[src/rtl/sync_debounce.sv]
// sync_debounce
//   Debounces an already-synchronized single-bit input. The output follows
//   the input only after the input has differed from the output for
//   STABLE_CYCLES consecutive rising edges. Every change of the output
//   comes with a one-cycle rise or fall pulse.
//
// Ports
//   CLK        in   clock; all state updates on the rising edge
//   RST        in   synchronous reset, active-high
//   in         in   synchronized input bit
//   out        out  debounced level (INIT_LEVEL after reset)
//   rise       out  one-cycle pulse when out goes 0->1
//   fall       out  one-cycle pulse when out goes 1->0
//   busy       out  high while a candidate change is pending
//   glitch_cnt out  saturating count of aborted transitions (optional)
//
// Optional feature
//   SYNC_DEBOUNCE_GLITCH_CNT_EN: when defined, adds the glitch_cnt port and
//   its diagnostic counter. When undefined, neither the port nor the
//   counter exists, and all other behaviour is unchanged.
module sync_debounce #(
  parameter int   CNT_WIDTH     = 16,
  parameter int   STABLE_CYCLES = 1000,
  parameter logic INIT_LEVEL    = 1'b0,
  parameter int   GLITCH_WIDTH  = 8
) (
  input  logic                    CLK,
  input  logic                    RST,
  input  logic                    in,
  output logic                    out,
  output logic                    rise,
  output logic                    fall,
  output logic                    busy
`ifdef SYNC_DEBOUNCE_GLITCH_CNT_EN
  ,
  output logic [GLITCH_WIDTH-1:0] glitch_cnt
`endif
);

  // Reject parameter sets the counter cannot represent.
  if (STABLE_CYCLES < 1) begin : g_bad_stable_min
    $error("sync_debounce: STABLE_CYCLES must be >= 1");
  end
  if (64'(STABLE_CYCLES) >= (64'd1 << CNT_WIDTH)) begin : g_bad_stable_max
    $error("sync_debounce: STABLE_CYCLES must be < 2**CNT_WIDTH");
  end
  if (GLITCH_WIDTH < 1) begin : g_bad_glitch_w
    $error("sync_debounce: GLITCH_WIDTH must be >= 1");
  end

  localparam logic [CNT_WIDTH-1:0] CNT_ONE  = CNT_WIDTH'(1);
  localparam logic [CNT_WIDTH-1:0] CNT_LAST = CNT_WIDTH'(STABLE_CYCLES - 1);

  typedef enum logic {
    STABLE = 1'b0,
    PEND   = 1'b1
  } state_t;

  state_t               state, state_nxt;
  logic [CNT_WIDTH-1:0] cnt, cnt_nxt;
  logic                 out_nxt, rise_nxt, fall_nxt;

`ifdef SYNC_DEBOUNCE_GLITCH_CNT_EN
  function automatic logic [GLITCH_WIDTH-1:0] sat_inc(input logic [GLITCH_WIDTH-1:0] v);
    return (&v) ? v : v + 1'b1;
  endfunction
`endif

  // Next-state and next-output decode.
  always_comb begin
    state_nxt = state;
    cnt_nxt   = cnt;
    out_nxt   = out;
    rise_nxt  = 1'b0;
    fall_nxt  = 1'b0;
    case (state)
      STABLE: begin
        if (in != out) begin
          if (STABLE_CYCLES == 1) begin
            // A single differing sample is already enough: flip now.
            out_nxt  = in;
            rise_nxt = in;
            fall_nxt = ~in;
          end else begin
            state_nxt = PEND;
            cnt_nxt   = CNT_ONE;
          end
        end
      end
      PEND: begin
        if (in == out) begin
          // Input bounced back before qualifying; drop the candidate.
          state_nxt = STABLE;
          cnt_nxt   = '0;
        end else if (cnt == CNT_LAST) begin
          // This edge is the STABLE_CYCLES-th differing sample.
          out_nxt   = in;
          rise_nxt  = in;
          fall_nxt  = ~in;
          state_nxt = STABLE;
          cnt_nxt   = '0;
        end else begin
          cnt_nxt = cnt + 1'b1;
        end
      end
      default: begin
        state_nxt = STABLE;
        cnt_nxt   = '0;
      end
    endcase
  end

  // State and output registers.
  always_ff @(posedge CLK) begin
    if (RST) begin
      state <= STABLE;
      cnt   <= '0;
      out   <= INIT_LEVEL;
      rise  <= 1'b0;
      fall  <= 1'b0;
    end else begin
      state <= state_nxt;
      cnt   <= cnt_nxt;
      out   <= out_nxt;
      rise  <= rise_nxt;
      fall  <= fall_nxt;
    end
  end

`ifdef SYNC_DEBOUNCE_GLITCH_CNT_EN
  always_ff @(posedge CLK) begin
    if (RST) begin
      glitch_cnt <= '0;
    end else if (state == PEND && in == out) begin
      glitch_cnt <= sat_inc(glitch_cnt);
    end
  end
`endif

  // busy is a decode of the state register, so it stays free of any path from in.
  assign busy = (state == PEND);

endmodule

[config.mk]
export PLATFORM = ihp-sg13g2
export DESIGN_NAME = sync_debounce
export DESIGN_NICKNAME = d
export VERILOG_FILES = /design/src/rtl/sync_debounce.sv
export SDC_FILE = /design/constraint.sdc
export NUM_CORES = 1
export LEC_CHECK = 0
export ABC_AREA = 1
export BUFFER_PORTS_ARGS = -buffer_cell sg13g2_buf_4
export CORE_AREA = 20 20 83 86
export CTS_BUF_LIST = sg13g2_buf_4 sg13g2_buf_8
export DETAILED_ROUTE_END_ITERATION = 10
export DIE_AREA = 0 0 103 106
export PLACE_DENSITY = 0.68
export SYNTH_ARGS = -nofsm -noshare
export SYNTH_HDL_FRONTEND = slang
export SYNTH_SLANG_ARGS = --single-unit
[constraint.sdc]
create_clock -name CLK -period 2 [get_ports CLK]
set_clock_uncertainty 0.2 [all_clocks]
set_input_delay 0.4 -clock CLK [delete_from_list [all_inputs] [get_ports CLK]]
set_output_delay 0.4 -clock CLK [all_outputs]
set_load 0.01 [all_outputs]
[ihp-sg13g2_excerpts/config.mk]
# From ihp-sg13g2/config.mk (excerpt)
# The design's config.mk overrides what is set with ?=.
export DONT_USE_CELLS += \
sg13g2_lgcp_1 \
sg13g2_sighold \
sg13g2_slgcp_1 \
sg13g2_dfrbp_2
export IO_PLACER_V ?= Metal2
export IO_PLACER_H ?= Metal3
export CORE_MARGIN ?= 17.5
export PLACE_DENSITY ?= 0.65
export MIN_ROUTING_LAYER    ?= Metal2
export MAX_ROUTING_LAYER    ?= Metal5
[ihp-sg13g2_excerpts/tech.lef]
# From ihp-sg13g2/lef/sg13g2_tech.lef (excerpt)
LAYER Metal1
  TYPE ROUTING ;
  DIRECTION HORIZONTAL ;
  PITCH 0.42 ;
  WIDTH 0.16 ;
END Metal1
LAYER Metal2
  TYPE ROUTING ;
  DIRECTION VERTICAL ;
  PITCH 0.48 ;
  WIDTH 0.20 ;
END Metal2
LAYER Metal3
  TYPE ROUTING ;
  DIRECTION HORIZONTAL ;
  PITCH 0.42 ;
  WIDTH 0.20 ;
END Metal3
LAYER Metal4
  TYPE ROUTING ;
  DIRECTION VERTICAL ;
  PITCH 0.48 ;
  WIDTH 0.20 ;
END Metal4
LAYER Metal5
  TYPE ROUTING ;
  DIRECTION HORIZONTAL ;
  PITCH 0.42 ;
  WIDTH 0.20 ;
END Metal5
# From ihp-sg13g2/lef/sg13g2_stdcell.lef (excerpt)
SITE CoreSite
  CLASS CORE ;
  SIZE 0.48 BY 3.78 ;
END CoreSite
[ihp-sg13g2_excerpts/setRC.tcl]
# From ihp-sg13g2/setRC.tcl (excerpt)
# Resistance in kohm and capacitance in pF, per um of wire. Final timing uses extracted values instead.
set_layer_rc -layer Metal2 -resistance 2.53519E-03 -capacitance 1.69121E-04
set_layer_rc -layer Metal3 -resistance 1.54329E-03 -capacitance 1.82832E-04
set_layer_rc -layer Metal4 -resistance 6.31424E-04 -capacitance 1.66454E-04
set_layer_rc -layer Metal5 -resistance 6.84051E-04 -capacitance 8.57431E-05
set_wire_rc -signal -resistance 2.07259E-03 -capacitance 1.73072E-04
set_wire_rc -clock -resistance 2.48603E-03 -capacitance 1.44812E-04
[ihp-sg13g2_excerpts/cells.lib]
/* Parts of the Liberty data used for synthesis and timing (excerpt, values as in the source).
   Cells: for some kinds of gate, the type with the most total area after synthesis of the first
   run. Some cells of the worst setup path after layout of the first run are included. Delay tables
   are given for some arcs of that path. Where several tables fit an arc's edges, the slowest sets
   its delay; tables that set no delay on this path are left out. Everything else is left out. */
/* ihp-sg13g2/lib/sg13g2_stdcell_typ_1p20V_25C.lib */
library (sg13g2_stdcell_typ_1p20V_25C) {
  delay_model : table_lookup;
  capacitive_load_unit (1,pf);
  leakage_power_unit : "1pW";
  time_unit : "1ns";
  voltage_unit : "1V";
  input_threshold_pct_fall : 50;
  input_threshold_pct_rise : 50;
  nom_temperature : 25;
  nom_voltage : 1.2;
  output_threshold_pct_fall : 50;
  output_threshold_pct_rise : 50;
  slew_lower_threshold_pct_fall : 20;
  slew_lower_threshold_pct_rise : 20;
  slew_upper_threshold_pct_fall : 80;
  slew_upper_threshold_pct_rise : 80;
  operating_conditions (sg13g2_stdcell_typ_1p20V_25C) {
    process : 1;
    temperature : 25;
    voltage : 1.2;
  }
  lu_table_template (TIMING_DELAY_7x7ds1) {
    variable_1 : input_net_transition;
    variable_2 : total_output_net_capacitance;
  }
  cell (sg13g2_a21o_1) {
    area : 12.7008;
    pin (X) {
      direction : "output";
      function : "((A1*A2)+B1)";
      max_capacitance : 0.3;
      timing () {
        related_pin : "A1";
        timing_sense : positive_unate;
        timing_type : combinational;
        when : "!B1";
        cell_fall (TIMING_DELAY_7x7ds1) {
          index_1 ("0.0186, 0.0966, 0.174, 0.3294, 0.6408, 1.263, 2.5074");
          index_2 ("0.001, 0.0234, 0.039, 0.0648, 0.108, 0.18, 0.3");
          values ( \
            "0.0920313, 0.15567, 0.191379, 0.249237, 0.345431, 0.50541, 0.771917", \
            "0.121914, 0.18623, 0.222115, 0.27992, 0.376049, 0.536137, 0.802504", \
            "0.142003, 0.208081, 0.244239, 0.302252, 0.39852, 0.558587, 0.824769", \
            "0.171254, 0.24099, 0.277612, 0.336056, 0.432499, 0.592608, 0.85904", \
            "0.209216, 0.28636, 0.324124, 0.382978, 0.479533, 0.63979, 0.906487", \
            "0.254496, 0.345753, 0.386177, 0.447115, 0.543385, 0.703412, 0.970003", \
            "0.310362, 0.422948, 0.468375, 0.53322, 0.633791, 0.795325, 1.06228" \
          );
        }
      }
    }
    pin (A1) {
      direction : "input";
      capacitance : 0.00271758;
      rise_capacitance : 0.00270998;
      fall_capacitance : 0.00272519;
    }
    pin (A2) {
      direction : "input";
      capacitance : 0.00280734;
      rise_capacitance : 0.00285139;
      fall_capacitance : 0.00276328;
    }
    pin (B1) {
      direction : "input";
      capacitance : 0.00263163;
      rise_capacitance : 0.00269596;
      fall_capacitance : 0.00256731;
    }
  }
  cell (sg13g2_dfrbpq_1) {
    area : 48.9888;
    cell_leakage_power : 510.516;
    pin (Q) {
      direction : "output";
      function : "IQ";
      max_capacitance : 0.3;
    }
    pin (CLK) {
      direction : "input";
      capacitance : 0.00276968;
      rise_capacitance : 0.00296935;
      fall_capacitance : 0.00253673;
    }
    pin (D) {
      direction : "input";
      capacitance : 0.00141962;
      rise_capacitance : 0.00140953;
      fall_capacitance : 0.00142972;
    }
    pin (RESET_B) {
      direction : "input";
      capacitance : 0.00508666;
      rise_capacitance : 0.00509659;
      fall_capacitance : 0.00507838;
    }
    ff (IQ,IQN) {
      clear : "RESET_B'";
      clocked_on : "CLK";
      next_state : "D";
    }
  }
  cell (sg13g2_inv_1) {
    area : 5.4432;
    cell_leakage_power : 63.0032;
    pin (Y) {
      direction : "output";
      function : "!(A)";
      max_capacitance : 0.3;
    }
    pin (A) {
      direction : "input";
      capacitance : 0.00286745;
      rise_capacitance : 0.0029192;
      fall_capacitance : 0.00281571;
    }
  }
  cell (sg13g2_nand2_1) {
    area : 7.2576;
    cell_leakage_power : 81.2456;
    pin (Y) {
      direction : "output";
      function : "!(A*B)";
      max_capacitance : 0.3;
    }
    pin (A) {
      direction : "input";
      capacitance : 0.00288593;
      rise_capacitance : 0.00292764;
      fall_capacitance : 0.00284422;
    }
    pin (B) {
      direction : "input";
      capacitance : 0.00297812;
      rise_capacitance : 0.00309603;
      fall_capacitance : 0.0028602;
    }
  }
  cell (sg13g2_nand4_1) {
    area : 10.8864;
    pin (Y) {
      direction : "output";
      function : "!(A*B*C*D)";
      max_capacitance : 0.3;
      timing () {
        related_pin : "A";
        timing_sense : negative_unate;
        timing_type : combinational;
        cell_fall (TIMING_DELAY_7x7ds1) {
          index_1 ("0.0186, 0.0966, 0.174, 0.3294, 0.6408, 1.263, 2.5074");
          index_2 ("0.001, 0.0234, 0.039, 0.0648, 0.108, 0.18, 0.3");
          values ( \
            "0.0571422, 0.23621, 0.358715, 0.560983, 0.899797, 1.46363, 2.40448", \
            "0.0832838, 0.269501, 0.392465, 0.595222, 0.934148, 1.49842, 2.43911", \
            "0.101703, 0.302745, 0.426483, 0.629321, 0.968394, 1.53301, 2.47339", \
            "0.128065, 0.362824, 0.492718, 0.69756, 1.03638, 1.60097, 2.54196", \
            "0.166688, 0.458366, 0.607765, 0.829731, 1.17673, 1.74079, 2.68016", \
            "0.222943, 0.598115, 0.783269, 1.04512, 1.43144, 2.02012, 2.9652", \
            "0.306275, 0.798252, 1.03454, 1.36326, 1.83016, 2.50546, 3.51282" \
          );
        }
      }
    }
    pin (A) {
      direction : "input";
      capacitance : 0.00287103;
      rise_capacitance : 0.00290247;
      fall_capacitance : 0.00283958;
    }
    pin (B) {
      direction : "input";
      capacitance : 0.00301034;
      rise_capacitance : 0.00310698;
      fall_capacitance : 0.00291369;
    }
    pin (C) {
      direction : "input";
      capacitance : 0.00302907;
      rise_capacitance : 0.00313842;
      fall_capacitance : 0.00291972;
    }
    pin (D) {
      direction : "input";
      capacitance : 0.00299934;
      rise_capacitance : 0.00312127;
      fall_capacitance : 0.00287742;
    }
  }
  cell (sg13g2_nor4_2) {
    area : 21.7728;
    pin (Y) {
      direction : "output";
      function : "!(A+B+C+D)";
      max_capacitance : 0.6;
      timing () {
        related_pin : "D";
        timing_sense : negative_unate;
        timing_type : combinational;
        cell_rise (TIMING_DELAY_7x7ds1) {
          index_1 ("0.0186, 0.0966, 0.174, 0.3294, 0.6408, 1.263, 2.5074");
          index_2 ("0.001, 0.0468, 0.078, 0.1296, 0.216, 0.36, 0.6");
          values ( \
            "0.0622659, 0.339914, 0.524625, 0.829638, 1.33947, 2.18925, 3.60652", \
            "0.0865372, 0.365531, 0.550956, 0.856861, 1.36738, 2.21835, 3.6346", \
            "0.10441, 0.392836, 0.578081, 0.88404, 1.39485, 2.24543, 3.66182", \
            "0.129409, 0.45039, 0.636735, 0.941819, 1.453, 2.30386, 3.72115", \
            "0.166101, 0.55329, 0.753328, 1.06395, 1.57442, 2.42375, 3.84058", \
            "0.220015, 0.705173, 0.942359, 1.28658, 1.81679, 2.66525, 4.07752", \
            "0.301002, 0.919793, 1.21571, 1.63282, 2.23821, 3.14494, 4.57077" \
          );
        }
      }
    }
    pin (A) {
      direction : "input";
      capacitance : 0.00575888;
      rise_capacitance : 0.00569235;
      fall_capacitance : 0.0058254;
    }
    pin (B) {
      direction : "input";
      capacitance : 0.00571716;
      rise_capacitance : 0.00569981;
      fall_capacitance : 0.0057345;
    }
    pin (C) {
      direction : "input";
      capacitance : 0.00567206;
      rise_capacitance : 0.00570015;
      fall_capacitance : 0.00564397;
    }
    pin (D) {
      direction : "input";
      capacitance : 0.00553397;
      rise_capacitance : 0.00571868;
      fall_capacitance : 0.00534926;
    }
  }
}
# Word-level counts from Yosys, hierarchy flattened
# Cells that the tools add are included.
[totals]
out_inout_bits = 4
ff_bits = 20
inputBits = 3
elab_cells = 24
[classes]
addsub = 1
n_reduce_logical = 2
n_bitwise = 4
eq_ne = 4
mux = 8
[op_table]
columns = ["operator", "count"]
rows = [
  ["$mux W16", 3],
  ["$pmux W16 S2", 1],
  ["$add A16 B1 Y16 const B", 1],
  ["$eq A16 B10 Y1 const B", 1],
  ["$not A1 Y1", 4],
  ["$reduce_or A4 Y1", 1],
  ["$mux W1", 3],
  ["$reduce_and A3 Y1", 1],
  ["$ne A2 B2 Y1 const B", 1],
  ["$pmux W1 S2", 1],
  ["$eq A1 B1 Y1", 1],
  ["$ne A1 B1 Y1", 1],
]

# Depth between registers and ports, before layout
# Gate-level depths: netlist of the first run.
[logic_depth]
word_depth = 4
ltp_mapped = 10
depth_no_buf = 10

# Worst setup path before layout of the first run
# No wires, ideal clock.
[synth_timing]
kind = "input port to flip-flop"
startpoint = "in in"
endpoint = "reg out"
setup_ns = 0.119
path_stages = 8
path_buffers = 0
setup_slack_ns = 0.443
t_required_ns = 1.681
t_arrival_ns = 1.238
path_cell_list = "xor2_1 -> inv_1 -> nor2_2 -> inv_1 -> nor2_1 -> nand2_1 -> nor2b_1 -> nand2b_1"
[synth_via]
elab_chain_len = 3
[synth_lines]
columns = ["item", "line_no", "text"]
rows = [
  ["start, declared", "29", "input logic in,"],
  ["$eq A1 B1 Y1", "91", "if (in == out) begin"],
  ["$not A1 Y1 (no line)", "--", ""],
  ["$reduce_and A3 Y1 (no line)", "--", ""],
  ["end signal, assigned", "124", "out <= out_nxt;"],
  ["end, declared", "30", "output logic out,"],
]
# Several ways; a longest one is shown, not always the timed one.
# A chain may end at the register's enable or synchronous reset.

# Worst setup path after layout of the first run
[layout_timing]
startpoint = "reg cnt[0]"
endpoint = "reg cnt[14]"
[layout_via]
elab_chain_len = 4
word_cells_on_any_way = 5
cone_classes = "add/sub (1); eq/ne (1); mux (3)"
[layout_lines]
columns = ["item", "line_no", "text"]
rows = [
  ["start, declared", "60", "logic [CNT_WIDTH-1:0] cnt, cnt_nxt;"],
  ["start signal, assigned", "123", "cnt <= cnt_nxt;"],
  ["$add A16 B1 Y16 or $eq A16 B10 Y1 (tied branches)", "103, 95", ""],
  ["$mux W16 (*)", "95", "end else if (cnt == CNT_LAST) begin"],
  ["$mux W16 (*)", "91", ""],
  ["$pmux W16 S2 (*)", "76", "case (state)"],
]
# Mark *: on every way between the ends. The rest lies on a longest branch, timed or not.

# Use of the excerpt's cells after synthesis of the first run
[synth_cell_usage]
columns = ["lib_cell", "count", "area_um2"]
rows = [
  ["dfrbpq_1", 20, 979.8],
  ["inv_1", 20, 108.9],
  ["nand2_1", 15, 108.9],
  ["nand4_1", 3, 32.7],
  ["nor4_2", 1, 21.8],
  ["a21o_1", 1, 12.7],
  ["types not in the excerpt (19)", 63, 638.6],
  ["all cells", 123, 1903.2],
]

# Worst setup path after layout of the first run, arc by arc
# Loads are pin plus wire capacitance. Wire resistance can move a delay away from a plain table lookup.
[layout_path_start]
kind = "flip-flop to flip-flop"
launch_clk_at_ns = 0.1838
[layout_arcs]
columns = ["lib_cell", "arc", "edge_in_out", "input_wire_delay_ns", "input_slew_ns", "fanout", "load_pF", "cell_delay_ns", "t_out_ns"]
rows = [
  ["dfrbpq_1", "CLK->Q", "rise->rise", 0.0000, 0.0369, 5, 0.0221, 0.2266, 0.4104],
  ["nand3_1", "A->Y", "rise->fall", 0.0001, 0.0967, 2, 0.0093, 0.1240, 0.5346],
  ["nor3_2", "C->Y", "fall->rise", 0.0001, 0.1059, 2, 0.0070, 0.0996, 0.6343],
  ["nand4_1", "A->Y", "rise->fall", 0.0000, 0.0910, 5, 0.0247, 0.2770, 0.9113],
  ["nor4_2", "D->Y", "fall->rise", 0.0003, 0.2930, 4, 0.0166, 0.2300, 1.1417],
  ["nand2_1", "A->Y", "rise->fall", 0.0002, 0.2193, 2, 0.0078, 0.1151, 1.2570],
  ["a21o_1", "A1->X", "fall->fall", 0.0001, 0.0862, 1, 0.0059, 0.1319, 1.3890],
  ["a21oi_2", "B1->Y", "fall->rise", 0.0000, 0.0355, 1, 0.0022, 0.0496, 1.4386],
]
[layout_capture]
t_arrival_ns = 1.4386
t_required_ns = 1.8689
setup_slack_ns = 0.4303

==> impl_metrics.json, run 1 <==
{
  "clockRootBuffer": "buf_4",
  "clkSlewWorstSetupHoldPaths_ps": 40,
  "worstHoldPathCells": 2,
  "grt_use_total_pct": 4.62,
  "finalHoldViolCount": 0,
  "syn_area_per_cell_um2": 15.5,
  "grt_pass1_vias": 915,
  "crit_type": "reg2reg",
  "clock-sinks": 20,
  "place_area_um2": 2130,
  "metal2_length_mm": 1.58,
  "clkLatencyLatePin_ps": 190,
  "period_share_pct": 78.5,
  "startpoint_type": "flip-flop",
  "grt-ovfl-total": 0,
  "ant_nets": 0,
  "cp-end-kind": "flip-flop",
  "start_util_pct": 50.4,
  "cts_tree": "built",
  "post-cts-setup-buffers": 0,
  "drt_iter0_drc": 91,
  "syn_inst": 123,
  "reg2regPathDepth": 7,
  "synth_warnings": 1,
  "path_max_fanout": 5,
  "min_path_type": "reg2reg",
  "diodes": 0,
  "grt_setup_unrepaired": "false",
  "top_layer": "Metal4",
  "yosysSeqAreaShare_pct": 51.5,
  "die_h_um": 106,
  "timing.fmax_ghz": 0.637,
  "final_area_um2": 2210,
  "ys_seq_elements": 20,
  "ys_types": 25,
  "fin_crit_ps": 1570,
  "syn-cell-area_um2": 1900,
  "antenna_found_initial": 0,
  "hp-start": "cnt[4]",
  "post_cts_resized": 0,
  "portBuffers": 6,
  "drv_fanout": 0,
  "ioPinCount": 7,
  "fp-row-count": 16,
  "chipWidth_um": 103,
  "tightest_slew_ps": 293,
  "final_nets": 161,
  "place_congestion": 0.453,
  "vdd_drop_max_uv": 2360,
  "wl_mm": 3.14,
  "h-tree-depth": 2,
  "wl_per_cell_um": 20.1,
  "fillCellCount": 212,
  "tns_ps": 0,
  "wl_metal4_um": 261,
  "core_area_um2": 3770,
  "finalSetupViolCount": 0,
  "taps": 0,
  "cts_buffers": 5,
  "synthToLayoutAreaGrowth_pct": 15.9,
  "cap_violations": 0,
  "die_area_um2": 10900,
  "rr_endpoint": "cnt[14]",
  "cts_hold_buf": 0,
  "clock_path_buffers": 2,
  "drc": 0,
  "holdPathEnd": "cnt[4]",
  "wl_metal3_mm": 1.30,
  "crit_arrival_ps": 1440,
  "critical_path_required_ps": 1870,
  "grt_pass1_wl_mm": 5.40,
  "cellLeakagePower_nw": 105,
  "layout-drive-gt1-share_pct": 10.9,
  "vias": 905,
  "timing.rr.start": "cnt[0]",
  "maxSlewHeadroom_pct": 88.3,
  "r2r_setup_slack_ps": 430,
  "dr.pass1.iters": 5,
  "place_hpwl_mm": 2.43,
  "viasPerCell": 5.80,
  "grt_max_degree": 9,
  "status": "complete, no violations",
  "power_density_nw_per_um2": 340,
  "slew_viol_final": 0
}
==> layout by cell type, fill, tap and decap left out, drive strengths merged <==
cell,instances
a21o,1
and2,1
a221oi,5
xnor2,1
nand4,3
nor2,16
nor4,1
nand2,15
a22oi,3
and3,1
nand2b,3
tiehi,20
nand3,4
buf,15
nor2b,2
o21ai,4
nand3b,1
dfrbpq,20
xor2,2
inv,20
nor3,10
a21oi,8
==> critical path, stage by stage (launching register included) <==
cell and delay [ps]:
dfrbpq_1 230, nand3_1 120, nor3_2 100, nand4_1 280, nor4_2 230, nand2_1 120
a21o_1 130, a21oi_2 50
==> power breakdown <==
part           switching, W  internal, W
clock network     0.0000848    0.0000918
logic             0.0000196   0.00000822
registers        0.00000239     0.000543
total              0.000107     0.000643
==> metal layers <==
layer / vias to the layer above / GRT usage [%]
Metal1: 477 / -
Metal2: 386 / 13.0
Metal3: 42 / 6.52
Metal4: 0 / 0
Metal5: - / 0
==> worst max path at each step <==
stage | start | endpoint | slack, ps | depth (start not counted)
floorplan | in | out | 440 | 8
global placement | in | cnt[13] | 390 | 8
detailed placement | in | cnt[10] | 350 | 8
CTS | cnt[0] | cnt[14] | 440 | 7
global route | cnt[0] | cnt[14] | 280 | 7
finish | cnt[0] | cnt[14] | 430 | 7
==> per-stage QoR <==
stage,hold WS (ps),util [%],total power [W],instances,setup WS [ps]
global route,135,58.5,0.000774,156,285
finish,109,58.5,0.000750,156,430
detailed placement,101,56.5,0.000579,151,354
floorplan,79.0,-,0.000571,142,443
global placement,95.3,56.5,0.000579,151,390
CTS,113,58.5,0.000755,156,442
==> cell usage after synthesis <==
library cell   n  area share (%)
nand4_1        3             1.7
nor3_1         8             3.8
dfrbpq_1      20              51
tiehi          1            0.38
nor3_2         2             1.7
nor2b_1        2            0.95
a221oi_1       5             3.8
xor2_1         2             1.5
a21oi_1        7             3.3
nand2b_1       3             1.4
nand2_1       15             5.7
nor4_2         1             1.1
inv_1         20             5.7
a21o_1         1            0.67
buf_8          1             1.2
nand3_1        4             1.9
nor2_1        14             5.3
o21ai_1        4             1.9
and2_1         1            0.48
nand3b_1       1            0.67
a21oi_2        1            0.76
a22oi_1        3             1.7
xnor2_1        1            0.76
nor2_2         2             1.1
and3_1         1            0.67
==> registers in the layout (all words and copies together) (netlist names) <==
name and cells:
cnt 16, busy 1, fall 1, out 1, rise 1
==> logic make-up (layout without fill, tap and decap cells) <==
logic type      Yosys count  count (layout)  synth area share (%)
other cells               1              20                 0.381
flops                    20              20                  51.5
xor+xnor                  3               3                  2.29
simple gates             57              57                  26.7
buf+inv                  21              35                  6.96
compound gates           21              21                  12.2
==> final cells by class <==
type                            instances  area [um^2]  area share [%]
Clock buffer                            5         72.6            3.29
Inverter                               20          109            4.93
Multi-Input combinational cell         81          784            35.5
Sequential cell                        20          980            44.4
Tie cell                               20          145            6.58
Timing Repair Buffer                   10          116            5.26
Power figures use the tool's default switching activity.
==> run 2, diff against run 1 <==
Settings changed: PLACE_DENSITY 0.68 to 0.71.
Clock period 2 ns to 1.4 ns, I/O delays scaled along.
==> run 2 against run 1 <==
Core utilization grew 5.7 points. Sequential power grew 43%. Routed wire length grew 1.6%. Via count grew 4.0%. Fmax grew 7.0%. Register-to-register slack lost 500 ps. Final area grew 9.7%. Sequential share of layout area shrank 3.7 points. Critical path type unchanged. The run now ends with setup timing unresolved. Global-route usage shrank 0.22 points. Clock-buffer cell count is the same. Clock power grew 53%. Total power grew 46%.
==> impl_metrics.json, run 2 (synthesized netlist as in run 1, its figures left out) <==
{
  "violations": "setup timing",
  "clkSlewWorstSetupHoldPaths_ps": 40,
  "crit_type": "reg2reg",
  "path_buf_inv": 2,
  "drv_fanout": 0,
  "cap_violations": 0,
  "synthToLayoutAreaGrowth_pct": 27.2,
  "start_util_pct": 50.4,
  "slowest_delay_ps": 190,
  "portBuffers": 6,
  "ioPinCount": 7,
  "cp-end-kind": "flip-flop",
  "final_cell_mix": "21 x inv_1, 20 x tiehi, 19 x buf_1",
  "maxSlewHeadroom_pct": 91.4,
  "path_cells": "nand3_1 > nor3_2 > nand4_1 > buf_2 > buf_4 > nor3_2 > nand4_1 > nand2_1 > nand2_1 > nand2_1 > nor2b_1",
  "startpoint": "cnt[0]",
  "grt_pass1_wl_mm": 5.01,
  "grt_max_degree": 8,
  "place_hpwl_mm": 2.35,
  "fillCellCount": 204,
  "grt_setup_unrepaired": "true",
  "dr.pass1.iters": 4,
  "path_max_fanout": 3,
  "die_area_um2": 10900,
  "place_area_um2": 2220,
  "final_cells": 177,
  "fp-row-count": 16,
  "place_congestion": 0.469,
  "status": "finished with violations",
  "timing.fmax_ghz": 0.681,
  "slew_viol_final": 0,
  "clock_path_buffers": 2,
  "min_path_type": "in2reg",
  "drt_iter0_drc": 39,
  "worst-path-stages": 11,
  "fin_crit_ps": 1470,
  "period_share_pct": 105,
  "ant_nets": 0,
  "final_nets": 179,
  "tightest_slew_ps": 215,
  "final_area_um2": 2420,
  "cts_tree": "built",
  "largest_reg_flops": 16,
  "diodes": 0,
  "clock-sinks": 20,
  "cp_top_family": "simple AND/OR/NAND/NOR gates",
  "holdWs_ps": 23.6,
  "seq_area_um2": 985,
  "die_h_um": 106,
  "antenna_found_initial": 0,
  "grt_use_total_pct": 4.40,
  "viasPerCell": 5.32,
  "core_area_um2": 3770,
  "vias": 941,
  "drc": 0,
  "grt-ovfl-total": 0,
  "timing.rr.start": "cnt[0]",
  "finalHoldViolCount": 0,
  "critical_path_required_ps": 1280,
  "reg2regPathDepth": 11,
  "clockRootBuffer": "buf_4",
  "taps": 0,
  "startpoint_type": "flip-flop",
  "finalWorstSetupSlack_ps": -67.6,
  "hp-start": "in",
  "grt_pass1_vias": 879,
  "h-tree-depth": 2,
  "finalSetupViolCount": 3,
  "chipWidth_um": 103,
  "cpMostUsedCell": "nand2_1",
  "crit_arrival_ps": 1350,
  "wl_per_cell_um": 18.0,
  "cts_buffers": 5,
  "layout-drive-gt1-share_pct": 19.8,
  "multiInputGateArea_um2": 826,
  "clkLatencyLatePin_ps": 190,
  "worstHoldPathCells": 2,
  "power_density_nw_per_um2": 453,
  "wl_mm": 3.19,
  "cpMaxStageDelayCell": "dfrbpq_2",
  "cellLeakagePower_nw": 92.8,
  "vdd_drop_max_uv": 3660,
  "layout_commonest_cell": "inv_1",
  "top_register": "cnt",
  "dp_cells": 160
}
==> run 2: changes by cell type in the layout (fill, tap and decap cells not counted), moves of 2 or more <==
cell	previous run	this run
buf_1	4	19
dfrbpq_1	20	17
buf_4	11	13
nor2_2	2	8
inv_2	0	2
nand2_2	0	2
nor2_1	14	8
dfrbpq_2	0	3
nand2_1	15	13
==> run 2: final cells by class <==
cell class / instances / share of cell area, %
inverter: 20 / 4.65
timing repair buffer: 28 / 10.9
tie: 20 / 6.00
multi-input combinational: 81 / 34.1
sequential: 20 / 40.7
clock inverter: 3 / 0.675
clock buffer: 5 / 3.00
==> run 2: power by group <==
group,internal (W),total [W],switching [W]
Clock,0.000138,0.000271,0.000133
Combinational,0.0000154,0.0000476,0.0000322
Sequential,0.000776,0.000779,0.00000209
Total,0.000930,0.00110,0.000167
==> run 2: repair_timing <==
item / in CTS / in global routing
setup buffers: 8 / 1
hold buffers: 0 / 0
pin swaps: 3 / 4
resized for setup: 0 / 8
endpoints found under the setup margin: 3 / 13
==> run 2: path summary, 6_finish.rpt <==
check                  to  slack, ps
setup reg to reg  cnt[15]        -70
hold reg to reg    cnt[2]        110
setup / recovery  cnt[15]        -70
hold / removal       fall         20
==> run 2: per-layer routing <==
| metal | wire [um] | up-vias | part of all wire [%] | GRT usage, % |
|---|---|---|---|---|
| Metal1 | - | 518 | - | - |
| Metal2 | 1780 | 405 | 56 | 12.5 |
| Metal3 | 1280 | 18 | 40 | 6.09 |
| Metal4 | 131 | 0 | 4.1 | 0 |
| Metal5 | 0 | - | 0 | 0 |
==> run 2: stage by stage <==
step	setup slack (ps)	utilization, %	total power (W)	TNS (ps)
floorplan	-48.1	-	0.000817	-150
global placement	11.5	58.8	0.000834	0
detailed placement	-28.2	58.8	0.000834	-30.3
CTS	-18.8	62.9	0.00111	-18.8
global route	-126	64.1	0.00114	-607
finish	-67.6	64.1	0.00110	-143
==> run 3, diff against run 2 <==
Settings changed: SETUP_SLACK_MARGIN from default to 0.1.
==> run 3 against run 2 <==
The flow still finishes with violations (setup timing). Non-clock buffer count increased by 7. Die area is the same. Global-route usage rose by 0.17 points. Routed wire length is 9.5% higher. Sequential cell count stayed put. Sequential power about the same. Critical path depth fell by 3. Worst hold slack gained 2.8 ps. Combinational power grew 6.3%. Via count increased by 8.3%. Total power grew 0.41%. Register-to-register slack better by 50 ps. Critical endpoint is now cnt[14]. Largest cell class unchanged.
==> impl_metrics.json, run 3 (synthesized netlist as in run 1, its figures left out) <==
{
  "clock_path_buffers": 2,
  "grt_use_total_pct": 4.58,
  "viasPerCell": 5.54,
  "synthToLayoutAreaGrowth_pct": 31.6,
  "taps": 0,
  "period_share_pct": 101,
  "cp-end-kind": "flip-flop",
  "finalSetupViolCount": 2,
  "die_h_um": 106,
  "final_cells": 184,
  "clkLatencyLatePin_ps": 190,
  "clockRootBuffer": "buf_4",
  "die_area_um2": 10900,
  "chipWidth_um": 103,
  "crit_type": "reg2reg",
  "antenna_found_initial": 0,
  "critical_path_required_ps": 1270,
  "holdPathEnd": "fall",
  "utilization_pct": 66.3,
  "wl_metal4_um": 175,
  "fp-row-count": 16,
  "r2r_setup_slack_ps": -20,
  "wl_metal3_mm": 1.31,
  "path_max_fanout": 4,
  "min_path_type": "in2reg",
  "cts_tree": "built",
  "metal2_length_mm": 2.01,
  "grt_pass1_vias": 960,
  "vias": 1019,
  "core_area_um2": 3770,
  "grt_pass1_wl_mm": 5.44,
  "ant_nets": 0,
  "dr.pass1.iters": 4,
  "layout_commonest_cell": "buf_1",
  "crit_arrival_ps": 1290,
  "fin_crit_ps": 1420,
  "layout-drive-gt1-share_pct": 26.6,
  "h-tree-depth": 2,
  "cts_hold_buf": 0,
  "wl_per_cell_um": 19.0,
  "drc": 0,
  "finalWorstSetupSlack_ps": -19.4,
  "startpoint_type": "flip-flop",
  "hp-start": "in",
  "portBuffers": 6,
  "rr_endpoint": "cnt[14]",
  "diodes": 0,
  "power_density_nw_per_um2": 440,
  "timing.fmax_ghz": 0.705,
  "place_hpwl_mm": 2.44,
  "place_congestion": 0.468,
  "violations": "setup timing",
  "timing.rr.start": "cnt[1]",
  "ioPinCount": 7,
  "largest_reg_flops": 16,
  "vdd_drop_max_uv": 3130,
  "clock-sinks": 20,
  "grt-ovfl-total": 0,
  "cts_buffers": 5,
  "final_nets": 186,
  "wl_mm": 3.49,
  "grt_max_degree": 9,
  "worstHoldPathCells": 2,
  "drt_iter0_drc": 47,
  "maxSlewHeadroom_pct": 92.9,
  "cap_violations": 0,
  "cellLeakagePower_nw": 89.4,
  "top_register": "cnt",
  "slew_viol_final": 0,
  "reg2regPathDepth": 8,
  "start_util_pct": 50.4,
  "dp_cells": 161,
  "drv_fanout": 0,
  "status": "finished with violations",
  "final_cell_mix": "22 x buf_1, 20 x inv_1, 20 x tiehi",
  "grt_setup_unrepaired": "true",
  "finalHoldViolCount": 0,
  "tightest_slew_ps": 178,
  "clkSlewWorstSetupHoldPaths_ps": 40
}
-- run 3: changes by cell type in the layout (fill, tap and decap cells not counted), moves of 3 or more --
cell | before | now
buf_2 | 1 | 6
dfrbpq_2 | 3 | 6
buf_1 | 19 | 22
dfrbpq_1 | 17 | 14
-- run 3: layer usage --
metal   vias up  share of wire [%]  global-route usage, %
Metal5        -                  0                      0
Metal4        0                5.0                      0
Metal3       35                 38                   6.25
Metal2      458                 57                   13.1
Metal1      526                  -                      -
-- run 3: through the flow --
stage	hold WS (ps)	power (W)	setup TNS (ps)	cell area [um^2]	setup slack [ps]
floorplan	76.2	0.000817	-150	2060	-48.1
global placement	88.7	0.000833	0	2240	37.6
detailed placement	102	0.000834	-28.2	2240	-17.3
CTS	22.0	0.00111	0	2430	48.5
global route	15.8	0.00114	-605	2500	-94.7
finish	26.4	0.00110	-31.8	2500	-19.4
-- run 3: how the worst max path moves through the flow --
| stage | from | to | slack (ps) | cells past startpoint |
|---|---|---|---|---|
| 2_1_floorplan | cnt[0] | cnt[14] | -50 | 7 |
| 6_report | cnt[1] | cnt[14] | -20 | 8 |
| 5_1_grt | cnt[1] | cnt[13] | -90 | 8 |
| 4_1_cts | cnt[2] | cnt[14] | 50 | 8 |
| 3_3_place_gp | in | cnt[7] | 40 | 8 |
| 3_5_place_dp | cnt[2] | cnt[6] | -20 | 6 |
-- run 3: area by class of cell --
class,count,area [um^2]
clock inverters,3,16.3
tie cells,20,145
repair buffers,35,316
multi-input cells,81,849
clock buffers,5,72.6
fillers,192,1270
flip-flops and latches,20,991
inverters,20,114
-- run 3: critical path, stage by stage, from the launching register on --
cell,delay [ps]
dfrbpq_2,190
nand3_1,110
nor3_2,100
nand4_1,110
buf_4,110
nor4_2,180
nand2_1,110
a21o_1,130
a21oi_2,60
-- run 3: repair_timing --
item / in CTS / in global routing
gates resized for setup: 10 / 12
setup buffers: 11 / 4
hold endpoints to repair: 0 / 0
pin swaps: 7 / 8
setup endpoints to repair: 13 / 16
-- run 3: report_power, final --
part,switching [W],internal (W),total (W)
Combinational,0.0000340,0.0000166,0.0000506
Clock,0.000134,0.000138,0.000272
Sequential,0.00000178,0.000777,0.000778
Total,0.000170,0.000931,0.00110
